**config.mk**
```make
export PLATFORM = ihp-sg13g2
export DESIGN_NAME = mux_n_1_pipe_flat
export DESIGN_NICKNAME = d
export VERILOG_FILES = /design/src/rtl/mux_n_1_pipe_pkg.sv /design/src/rtl/mux_n_1_pipe_if.sv /design/src/rtl/mux_n_1_pipe_rr_arbiter.sv /design/src/rtl/mux_n_1_pipe.sv /design/src/flat_wrapper.sv
export SDC_FILE = /design/constraint.sdc
export NUM_CORES = 1
export LEC_CHECK = 0
export BUFFER_PORTS_ARGS = -buffer_cell sg13g2_buf_2
export CAP_MARGIN = 20
export CORE_MARGIN = 25
export CORE_UTILIZATION = 45
export DETAILED_ROUTE_END_ITERATION = 7
export PLACE_DENSITY_LB_ADDON = 0.05
export SYNTH_ARGS = -nofsm -noshare
export SYNTH_HDL_FRONTEND = slang
export SYNTH_HIERARCHICAL = 1
export SYNTH_SLANG_ARGS = --single-unit
```
**constraint.sdc**
```tcl
create_clock -name clk -period 3.05 [get_ports clk]
set_input_delay 0.61 -clock clk [delete_from_list [all_inputs] [get_ports clk]]
set_output_delay 0.61 -clock clk [all_outputs]
set_load 0.1 [all_outputs]
```
**src/rtl/mux_n_1_pipe_pkg.sv**
```systemverilog
// Purpose: shared mode encodings and width helper for the N:1 pipelined selector.
// Latency: n/a (constants and a compile-time function only).
// Backpressure: n/a.
package mux_n_1_pipe_pkg;

    localparam logic MODE_SEL = 1'b0;
    localparam logic MODE_RR  = 1'b1;

    // Index width for n channels; never returns 0 so a 1-channel build still has a legal vector.
    function automatic int clog2_min1(input int n);
        return (n <= 2) ? 1 : $clog2(n);
    endfunction

endpackage

```
**src/rtl/mux_n_1_pipe_if.sv**
```systemverilog
// Purpose: producer-side and consumer-side signals of the N:1 selector in one bundle.
// Latency: n/a (wiring only).
// Backpressure: in_ready per channel toward producers, out_ready from the single consumer.
interface mux_n_1_pipe_if #(
    parameter int WIDTH  = 32,
    parameter int NUM_CH = 16
);
    import mux_n_1_pipe_pkg::*;

    localparam int SEL_W = clog2_min1(NUM_CH);

    logic                    mode;
    logic [SEL_W-1:0]        sel;
    logic [NUM_CH-1:0]       in_valid;
    logic [NUM_CH*WIDTH-1:0] in_data;
    logic [NUM_CH-1:0]       in_ready;
    logic                    out_valid;
    logic [WIDTH-1:0]        out_data;
    logic [SEL_W-1:0]        out_ch;
    logic                    out_ready;
    logic                    sel_err;

    // Environment side: drives the producers' channels and the consumer's ready.
    modport master (
        output mode, sel, in_valid, in_data, out_ready,
        input  in_ready, out_valid, out_data, out_ch, sel_err
    );

    // Selector side.
    modport slave (
        input  mode, sel, in_valid, in_data, out_ready,
        output in_ready, out_valid, out_data, out_ch, sel_err
    );

endinterface

```
**src/rtl/mux_n_1_pipe_rr_arbiter.sv**
```systemverilog
// Purpose: round-robin grant over req, starting the search at ptr and wrapping modulo NUM_CH.
// Latency: purely combinational.
// Backpressure: none; the caller decides whether the grant is used.
module rr_arbiter
    import mux_n_1_pipe_pkg::*;
#(
    parameter  int NUM_CH = 16,
    localparam int SEL_W  = clog2_min1(NUM_CH)
) (
    input  logic [NUM_CH-1:0] req,
    input  logic [SEL_W-1:0]  ptr,
    output logic [SEL_W-1:0]  gnt_idx,
    output logic              gnt_vld
);

    // Two copies of req: masking off bits below ptr in the low copy leaves the
    // wrapped-around requests visible in the high copy, so one lowest-bit search
    // gives round-robin order without a modulo inside the search.
    logic [2*NUM_CH-1:0] req_dbl;
    logic [2*NUM_CH-1:0] mask;
    logic [2*NUM_CH-1:0] masked;

    assign req_dbl = {req, req};
    assign masked  = req_dbl & mask;

    // Keep every position at or above ptr.
    always_comb begin
        mask = '0;
        for (int i = 0; i < 2*NUM_CH; i++) begin
            mask[i] = (i >= int'(ptr));
        end
    end

    // Lowest surviving bit wins; scanning downward lets the last hit be the lowest.
    always_comb begin
        gnt_vld = 1'b0;
        gnt_idx = '0;
        for (int i = 2*NUM_CH-1; i >= 0; i--) begin
            if (masked[i]) begin
                gnt_vld = 1'b1;
                gnt_idx = SEL_W'(i % NUM_CH);
            end
        end
    end

endmodule

```
**src/rtl/mux_n_1_pipe.sv**
```systemverilog
// Purpose: N:1 selector (explicit sel or round-robin) feeding one registered output stage.
// Latency: 1 cycle from accepted input to out_valid/out_data.
// Backpressure: a slot opens when the register is empty or draining; otherwise all in_ready are 0.
module mux_n_1_pipe
    import mux_n_1_pipe_pkg::*;
#(
    parameter int WIDTH  = 32,
    parameter int NUM_CH = 16
) (
    input  logic         clk,
    input  logic         rst_n,
    mux_n_1_pipe_if.slave bus
);

    localparam int SEL_W = clog2_min1(NUM_CH);

    logic              slot_open;
    logic              sel_in_range;
    logic              arb_vld;
    logic [SEL_W-1:0]  arb_idx;
    logic              gnt_vld;
    logic [SEL_W-1:0]  gnt_idx;
    logic [WIDTH-1:0]  gnt_data;
    logic              gnt_req;
    logic [NUM_CH-1:0] gnt_onehot;
    logic              xfer;
    logic [SEL_W-1:0]  rr_ptr;
    logic [SEL_W-1:0]  rr_next;

    logic              out_valid_q;
    logic [WIDTH-1:0]  out_data_q;
    logic [SEL_W-1:0]  out_ch_q;
    logic              sel_err_q;

    rr_arbiter #(.NUM_CH(NUM_CH)) u_rr_arbiter (
        .req     (bus.in_valid),
        .ptr     (rr_ptr),
        .gnt_idx (arb_idx),
        .gnt_vld (arb_vld)
    );

    // Refill in the same cycle the consumer drains, so throughput stays at one word per cycle.
    assign slot_open = !out_valid_q || bus.out_ready;

    // Compared as int so non-power-of-two channel counts reject the unused sel codes.
    assign sel_in_range = int'(bus.sel) < NUM_CH;

    // Pick the grant source for the current mode; mode switches apply immediately.
    always_comb begin
        if (bus.mode == MODE_RR) begin
            gnt_idx = arb_idx;
            gnt_vld = arb_vld;
        end else begin
            gnt_idx = bus.sel;
            gnt_vld = sel_in_range;
        end
    end

    // Decode the grant with an explicit compare per channel so no sel value can index past the bus.
    always_comb begin
        gnt_data   = '0;
        gnt_req    = 1'b0;
        gnt_onehot = '0;
        for (int k = 0; k < NUM_CH; k++) begin
            if (gnt_idx == SEL_W'(k)) begin
                gnt_data      = bus.in_data[k*WIDTH +: WIDTH];
                gnt_req       = bus.in_valid[k];
                gnt_onehot[k] = 1'b1;
            end
        end
    end

    // Ready is offered without looking at the granted channel's valid; reset masks it entirely.
    assign bus.in_ready = (rst_n && slot_open && gnt_vld) ? gnt_onehot : '0;
    assign xfer         = rst_n && slot_open && gnt_vld && gnt_req;

    assign rr_next = (gnt_idx == SEL_W'(NUM_CH-1)) ? '0 : gnt_idx + SEL_W'(1);

    // Output stage: load on transfer, empty when drained with nothing new, otherwise hold.
    always_ff @(posedge clk or negedge rst_n) begin
        if (!rst_n) begin
            out_valid_q <= 1'b0;
            out_data_q  <= '0;
            out_ch_q    <= '0;
        end else if (xfer) begin
            out_valid_q <= 1'b1;
            out_data_q  <= gnt_data;
            out_ch_q    <= gnt_idx;
        end else if (bus.out_ready) begin
            out_valid_q <= 1'b0;
        end
    end

    // Round-robin pointer moves past the winner only on a round-robin transfer.
    always_ff @(posedge clk or negedge rst_n) begin
        if (!rst_n) begin
            rr_ptr <= '0;
        end else if (xfer && (bus.mode == MODE_RR)) begin
            rr_ptr <= rr_next;
        end
    end

    // Sticky flag for an out-of-range select seen while a slot was open.
    always_ff @(posedge clk or negedge rst_n) begin
        if (!rst_n) begin
            sel_err_q <= 1'b0;
        end else if ((bus.mode == MODE_SEL) && slot_open && !sel_in_range) begin
            sel_err_q <= 1'b1;
        end
    end

    assign bus.out_valid = out_valid_q;
    assign bus.out_data  = out_data_q;
    assign bus.out_ch    = out_ch_q;
    assign bus.sel_err   = sel_err_q;

endmodule

```
**src/flat_wrapper.sv**
```systemverilog
// flat-port wrapper written by rule: the top's interface ports become plain ports
module mux_n_1_pipe_flat import mux_n_1_pipe_pkg::*;
#(
    parameter int WIDTH  = 32,
    parameter int NUM_CH = 16
)
  (clk, rst_n, bus_mode, bus_sel, bus_in_valid, bus_in_data, bus_out_ready, bus_in_ready, bus_out_valid, bus_out_data, bus_out_ch, bus_sel_err);
  mux_n_1_pipe_if #(.WIDTH(WIDTH), .NUM_CH(NUM_CH)) bus_i ();
  input  logic clk;
  input  logic rst_n;
  input wire logic [$bits(bus_i.mode)-1:0] bus_mode;
  input wire logic [$bits(bus_i.sel)-1:0] bus_sel;
  input wire logic [$bits(bus_i.in_valid)-1:0] bus_in_valid;
  input wire logic [$bits(bus_i.in_data)-1:0] bus_in_data;
  input wire logic [$bits(bus_i.out_ready)-1:0] bus_out_ready;
  output wire logic [$bits(bus_i.in_ready)-1:0] bus_in_ready;
  output wire logic [$bits(bus_i.out_valid)-1:0] bus_out_valid;
  output wire logic [$bits(bus_i.out_data)-1:0] bus_out_data;
  output wire logic [$bits(bus_i.out_ch)-1:0] bus_out_ch;
  output wire logic [$bits(bus_i.sel_err)-1:0] bus_sel_err;
  assign bus_i.mode = bus_mode;
  assign bus_i.sel = bus_sel;
  assign bus_i.in_valid = bus_in_valid;
  assign bus_i.in_data = bus_in_data;
  assign bus_i.out_ready = bus_out_ready;
  assign bus_in_ready = bus_i.in_ready;
  assign bus_out_valid = bus_i.out_valid;
  assign bus_out_data = bus_i.out_data;
  assign bus_out_ch = bus_i.out_ch;
  assign bus_sel_err = bus_i.sel_err;
  mux_n_1_pipe #(.WIDTH(WIDTH), .NUM_CH(NUM_CH)) u_core (.clk(clk), .rst_n(rst_n), .bus(bus_i));
endmodule
```
==> flow_metrics.env, run 1 <==
export IMPL_clock_path_buffers=2
export IMPL_syn_num_nets=1527
export IMPL_drv_fanout=0
export IMPL_start_util_pct=46.4
export IMPL_p_int_mw=3.21
export IMPL_syn_area_mm2=0.0125
export IMPL_drv_cap=0
export IMPL_p_leak_nw=627
export IMPL_synth_compound_area_share_pct=29.8
export IMPL_rsz0062_at_grt="yes"
export IMPL_gp_congestion=0.743
export IMPL_gr_total_overflow=0
export IMPL_min_path_type="register to register"
export IMPL_numPlacedInstances=1661
export IMPL_drt_initial_drc_count=1569
export IMPL_cts_tree="done"
export IMPL_relSlewSlack_pct=84.7
export IMPL_clockPowerShare_pct=5.7
export IMPL_synth_ff_type="dfrbpq_1"
export IMPL_switchingPower_mw=3.54
export IMPL_timing_hold_violations_final=0
export IMPL_fmax_ghz=0.334
export IMPL_synth_xor_area_share_pct=0
export IMPL_synth_comb_area_leader="compound AO/OA/AOI/OAI gates"
export IMPL_crit_fanout=8
export IMPL_grt_max_degree=9
export IMPL_n_antenna_cell=0
export IMPL_cts_made_buffers=9
export IMPL_startpoint_type="primary input"
export IMPL_synthTopCellsByCount="a22oi_1 (184), mux2_1 (100), nor2_1 (75)"
export IMPL_drt_pass1_iterations=8
export IMPL_dieArea_mm2=0.0470
export IMPL_worst_slack_ns=0.0555
export IMPL_root_buffer="buf_8"
export IMPL_antenna_found_initial=0
export IMPL_post_drt_wl_per_cell_um=45.5
export IMPL_pwr_share_seq_pct=18.4
export IMPL_yosys_top_cells_area="dfrbpq_1 (16%), a22oi_1 (16%), mux2_1 (14%), nand3_1 (4.9%), nor2_1 (4.3%)"
export IMPL_hold_ws_ns=0.316
export IMPL_outcome="finished, violations left"
export IMPL_io_buffers=588
export IMPL_end_kind="output pin"
export IMPL_wl_metal3_um=37400
export IMPL_ir_worst_vdd_mv=5.86
export IMPL_metal2Wirelength_um=31800
export IMPL_clkLatencyLatePin_ns=0.18
export IMPL_syn_inst=991
export IMPL_die_w_um=217
export IMPL_syn_area_per_cell_um2=12.6
export IMPL_ant_nets=0
export IMPL_criticalPathCategory="primary input to output pin"
export IMPL_tightest_slew_ns=0.384
export IMPL_grtUsageTotal_pct=20.4
export IMPL_ys_warn_count=5
export IMPL_place_hpwl_um=67800
export IMPL_wl_metal4_um=6660
export IMPL_finish_net_count=2209
export IMPL_worstPathRequired_ns=2.44
export IMPL_synth_simple_area_share_pct=27.6
export IMPL_muxShareOfSynthArea_pct=15.4
export IMPL_seq_area_frac_synth_pct=16.1
export IMPL_grt_pass1_vias=11500
export IMPL_htree_levels=3
export IMPL_yosysUniqueCellTypes=37
export IMPL_finalSetupViolations=0
export IMPL_taps=0
export IMPL_path_clk_slew_ns=0.03
export IMPL_place_ws_ns=-0.00655
export IMPL_worstPathArrival_ns=2.38
export IMPL_clock_sinks=41
export IMPL_wirelength_um=76400
export IMPL_p_sw_share_pct=52.5
export IMPL_fin_skew_ns=0.00488
export IMPL_min_period_ns=2.99
export IMPL_layout_cells_non_filler=1678
export IMPL_post_route_util_pct=71.0
export IMPL_die_h_um=217
export IMPL_combinationalPowerShare_pct=75.9
export IMPL_post_route_period_util_pct=98.2
export IMPL_power_density_mw_per_mm2=352
export IMPL_highest_layer="Metal5"
export IMPL_finalMaxSlewViolations=0
export IMPL_ys_seq_elements=41
export IMPL_vias=11900
export IMPL_std_cell_rows=43
export IMPL_finalSetupTns_ns=0
export IMPL_viasPerCell=7.11
export IMPL_synth_top_area_cell="dfrbpq_1"
export IMPL_violations="DRC"
export IMPL_syn2layout_area_growth_pct=53.1
export IMPL_grt_pass1_wl_um=102000
export IMPL_io_pin_count=590
export IMPL_core_area_mm2=0.0270
export IMPL_drc=1
export IMPL_synth_most_common_cell="a22oi_1"
export IMPL_synth_top_area_share_pct=16.1
export IMPL_layout_drive_gt1_share_pct=40.7
export IMPL_fillers=1439
[placed cells by master (no fill, tap or decap), drive strengths merged, types with 26 or more instances in the layout]
master  instances
buf           785
a22oi         184
mux2          100
nor2           76
nand3          68
o21ai          58
a21oi          55
nand2          50
dfrbpq         41
a221oi         32
or2            28
nor3           26
[timing repair]
item,CTS,global route
gates resized for setup,0,8
pin swaps,0,0
hold buffers,0,0
setup endpoints to repair,2,15
setup buffers,1,0
[final timing paths]
| kind | startpoint | to | slack (ns) | depth (start not counted) |
|---|---|---|---|---|
| hold reg to reg | u_core/bus.out_ch[2] | u_core/bus.out_ch[2] | 0.32 | 1 |
| min in group asynchronous | rst_n | u_core/bus.out_data[28] | 0.69 | 1 |
| hold / removal | u_core/bus.out_ch[2] | u_core/bus.out_ch[2] | 0.32 | 1 |
| setup / recovery | bus_in_valid[13] | bus_in_ready[10] | 0.06 | 14 |
| max in group asynchronous | rst_n | u_core/bus.out_data[3] | 1.55 | 4 |
| setup reg to reg | u_core/rr_ptr[3] | u_core/bus.out_data[24] | 0.19 | 18 |
[cells by family after synthesis]
| logic type | Yosys count |
|---|---|
| multiplexers | 103 |
| other | 1 |
| flip-flops | 41 |
| AO/OA/AOI/OAI | 347 |
| buffers and inverters | 123 |
| AND/OR/NAND/NOR | 376 |
[stage by stage]
step / cell area [µm²] / total power, mW
after floorplan: 12600 / 4.62
after detailed placement: 18900 / 6.15
after CTS: 19100 / 6.54
after global placement: 18900 / 6.09
after global routing: 19200 / 6.97
final: 19200 / 6.75
[per-layer routing]
| metal | track usage (%) | up-vias |
|---|---|---|
| Metal3 | 36.2 | 993 |
| Metal2 | 44.5 | 5701 |
| Metal5 | 0.102 | - |
| Metal4 | 1.72 | 59 |
| Metal1 | - | 5182 |
[worst max-delay path: stages]
cell	delay, ns
buf_2	0.09
or2_1	0.15
o21ai_1	0.11
a21oi_1	0.09
o21ai_1	0.09
nand2_1	0.07
a221oi_1	0.19
buf_4	0.19
nor2b_2	0.16
mux2_2	0.20
nand2b_1	0.10
buf_4	0.11
nor2_2	0.10
buf_16	0.12
[power groups by stage]
stage	Combinational (mW)	Sequential (mW)	Clock, mW
2_1_floorplan	2.63	1.99	0
3_3_place_gp	4.86	1.23	0
3_5_place_dp	4.91	1.24	0
4_1_cts	4.92	1.23	0.381
5_1_grt	5.31	1.25	0.404
6_report	5.12	1.24	0.385
[cell type report]
class / instances / area, µm² / share of cell area, %
multi-input combinational: 826 / 9220 / 48.1
timing repair buffer: 776 / 7580 / 39.6
sequential: 41 / 2010 / 10.5
clock buffer: 9 / 212 / 1.11
inverter: 18 / 103 / 0.540
clock inverter: 7 / 38.1 / 0.199
tie: 1 / 7.26 / 0.0379
[state kept, by name, indices dropped and copies added (netlist names)]
| name | count |
|---|---|
| u_core/bus.out_data | 32 |
| u_core/bus.out_ch | 4 |
| u_core/rr_ptr | 4 |
| u_core/bus.out_valid | 1 |
No activity file was read; power rests on OpenSTA's default activity.
==> inputs of run 2 (changes only) <==
CORE_MARGIN = 20   (was 25)
==> run 2 against run 1 <==
Against the previous run:
- sequential power barely moved
- via count decreased by 1.6%
- flip-flop and latch count stayed put
- total power up 0.31%
- the run now ends clean
- critical endpoint is now bus_in_ready[1]
==> flow_metrics.env, run 2 (synthesis results as in run 1) <==
export IMPL_path_clk_slew_ns=0.03
export IMPL_drc=0
export IMPL_p_leak_nw=629
export IMPL_gp_congestion=0.765
export IMPL_finish_net_count=2224
export IMPL_drt_pass1_iterations=5
export IMPL_r2r_slack_ns=0.21
export IMPL_r2r_start="u_core/rr_ptr[3]"
export IMPL_timing_rr_end="u_core/bus.out_data[31]"
export IMPL_gr_total_overflow=0
export IMPL_ir_worst_vdd_mv=9.62
export IMPL_path_cells="buf_2 > or2_1 > nor3_1 > nand3b_1 > nand2b_1 > and4_1 > nor2_1 > mux2_1 > buf_1 > or2_1 > buf_4 > nor3_2 > buf_16"
export IMPL_grt_pass1_vias=11300
export IMPL_cp_slowest_stage_delay_ns=0.23
export IMPL_tightest_slew_ns=0.400
export IMPL_power_density_mw_per_mm2=351
export IMPL_drv_fanout=0
export IMPL_post_route_period_util_pct=97.8
export IMPL_min_path_type="register to register"
export IMPL_worstPathArrival_ns=2.37
export IMPL_place_hpwl_um=64100
export IMPL_cts_made_buffers=9
export IMPL_die_h_um=207
export IMPL_ctsHoldBuffers=0
export IMPL_timing_hold_violations_final=0
export IMPL_clock_sinks=41
export IMPL_crit_fanout=8
export IMPL_drt_initial_drc_count=1240
export IMPL_dpl_cell_area_mm2=0.0189
export IMPL_io_pin_count=590
export IMPL_clock_path_buffers=2
export IMPL_vias=11700
export IMPL_criticalPathCategory="primary input to output pin"
export IMPL_clkLatencyLatePin_ns=0.17
export IMPL_finalSetupViolations=0
export IMPL_grtUsageTotal_pct=21.5
export IMPL_grt_max_degree=9
export IMPL_htree_levels=3
export IMPL_ant_nets=0
export IMPL_wirelength_um=72500
export IMPL_r2r_cells=17
export IMPL_std_cell_rows=43
export IMPL_root_buffer="buf_8"
export IMPL_relSlewSlack_pct=84.0
export IMPL_worstPathRequired_ns=2.44
export IMPL_p_total_mw=6.77
export IMPL_syn2layout_area_growth_pct=54.0
export IMPL_crit_path_frequent_cell="or2_1"
export IMPL_drv_cap=0
export IMPL_largest_register_ffs=32
export IMPL_outcome="finished, final reports clean"
export IMPL_antenna_found_initial=0
export IMPL_final_cell_mix="buf_2 (610), a22oi_1 (184), buf_1 (146), mux2_1 (100), nor2_1 (70)"
export IMPL_end_kind="output pin"
export IMPL_viasPerCell=6.94
export IMPL_cts_tree="done"
export IMPL_layout_cells_non_filler=1693
export IMPL_dieArea_mm2=0.0428
export IMPL_n_antenna_cell=0
export IMPL_finalSetupTns_ns=0
export IMPL_fin_skew_ns=0.00316
export IMPL_taps=0
export IMPL_layout_drive_gt1_share_pct=40.3
export IMPL_fin_area_mm2=0.0193
export IMPL_core_area_mm2=0.0271
export IMPL_startpoint="bus_in_valid[9]"
export IMPL_die_w_um=207
export IMPL_grt_pass1_wl_um=97500
export IMPL_fillers=1436
export IMPL_start_util_pct=46.3
export IMPL_numPlacedInstances=1668
export IMPL_post_drt_wl_per_cell_um=42.8
export IMPL_setup_worst_path_end="bus_in_ready[1]"
export IMPL_startpoint_type="primary input"
export IMPL_min_period_ns=2.98
export IMPL_finalMaxSlewViolations=0
export IMPL_mostFrequentLayoutCell="buf_2"
export IMPL_io_buffers=588
export IMPL_fmax_ghz=0.335
export IMPL_cp_slowest_cell="mux2_1"
==> run 2: cell types whose count changed in the layout (fill, tap and decap cells not counted), sizes merged <==
cell / change
buf: +15
==> run 2: layout make-up <==
type | count | area (µm²) | area share, %
multi-input cells | 826 | 9230 | 47.8
repair buffers | 791 | 7690 | 39.9
flip-flops and latches | 41 | 2010 | 10.4
clock buffers | 9 | 212 | 1.10
inverters | 18 | 103 | 0.536
clock inverters | 7 | 38.1 | 0.198
tie cells | 1 | 7.26 | 0.0376
==> run 2: what timing repair did <==
item                                    4_1_cts  5_1_grt
setup buffers                                 0        9
resized for setup                             0        8
endpoints found under the setup margin        0       33
==> run 2: worst min-delay path by stage <==
stage | slack, ns | endpoint | from | cells past startpoint
finish | 0.31 | u_core/bus.out_ch[1] | u_core/bus.out_ch[1] | 1
global route | 0.33 | u_core/bus.out_data[11] | u_core/bus.out_data[11] | 1
CTS | 0.32 | u_core/bus.out_ch[0] | u_core/bus.out_ch[0] | 1
detailed placement | 0.31 | u_core/bus.out_data[10] | u_core/bus.out_data[10] | 1
global placement | 0.31 | u_core/bus.out_ch[0] | u_core/bus.out_ch[0] | 1
floorplan | 0.34 | u_core/rr_ptr[3] | u_core/rr_ptr[3] | 1
==> run 2: power by group <==
group	internal, mW	switching (mW)
clock network	0.224	0.154
registers	1.11	0.132
logic	1.91	3.24
total	3.24	3.53
==> run 2: per-stage QoR <==
step	worst slack (ns)	hold slack (ns)	utilization [%]
floorplan	-0.349	0.338	-
global placement	-0.00135	0.309	69.9
detailed placement	-0.0350	0.309	69.9
CTS	0.0295	0.318	70.9
global route	-0.00325	0.325	71.2
finish	0.0657	0.315	71.2
==> run 2: worst max-delay path: cells and delay by family <==
family	cells	cell delay, ns
AND/OR/NAND/NOR	8	1.02
multiplexers	1	0.23
buffers and inverters	4	0.51
==> run 2: layer usage <==
layer / GRT usage [%] / wire, µm / vias up
Metal3: 38.6 / 36000 / 944
Metal4: 1.70 / 6590 / 38
Metal5: 0 / 303 / -
Metal1: - / - / 5222
Metal2: 46.4 / 29600 / 5539
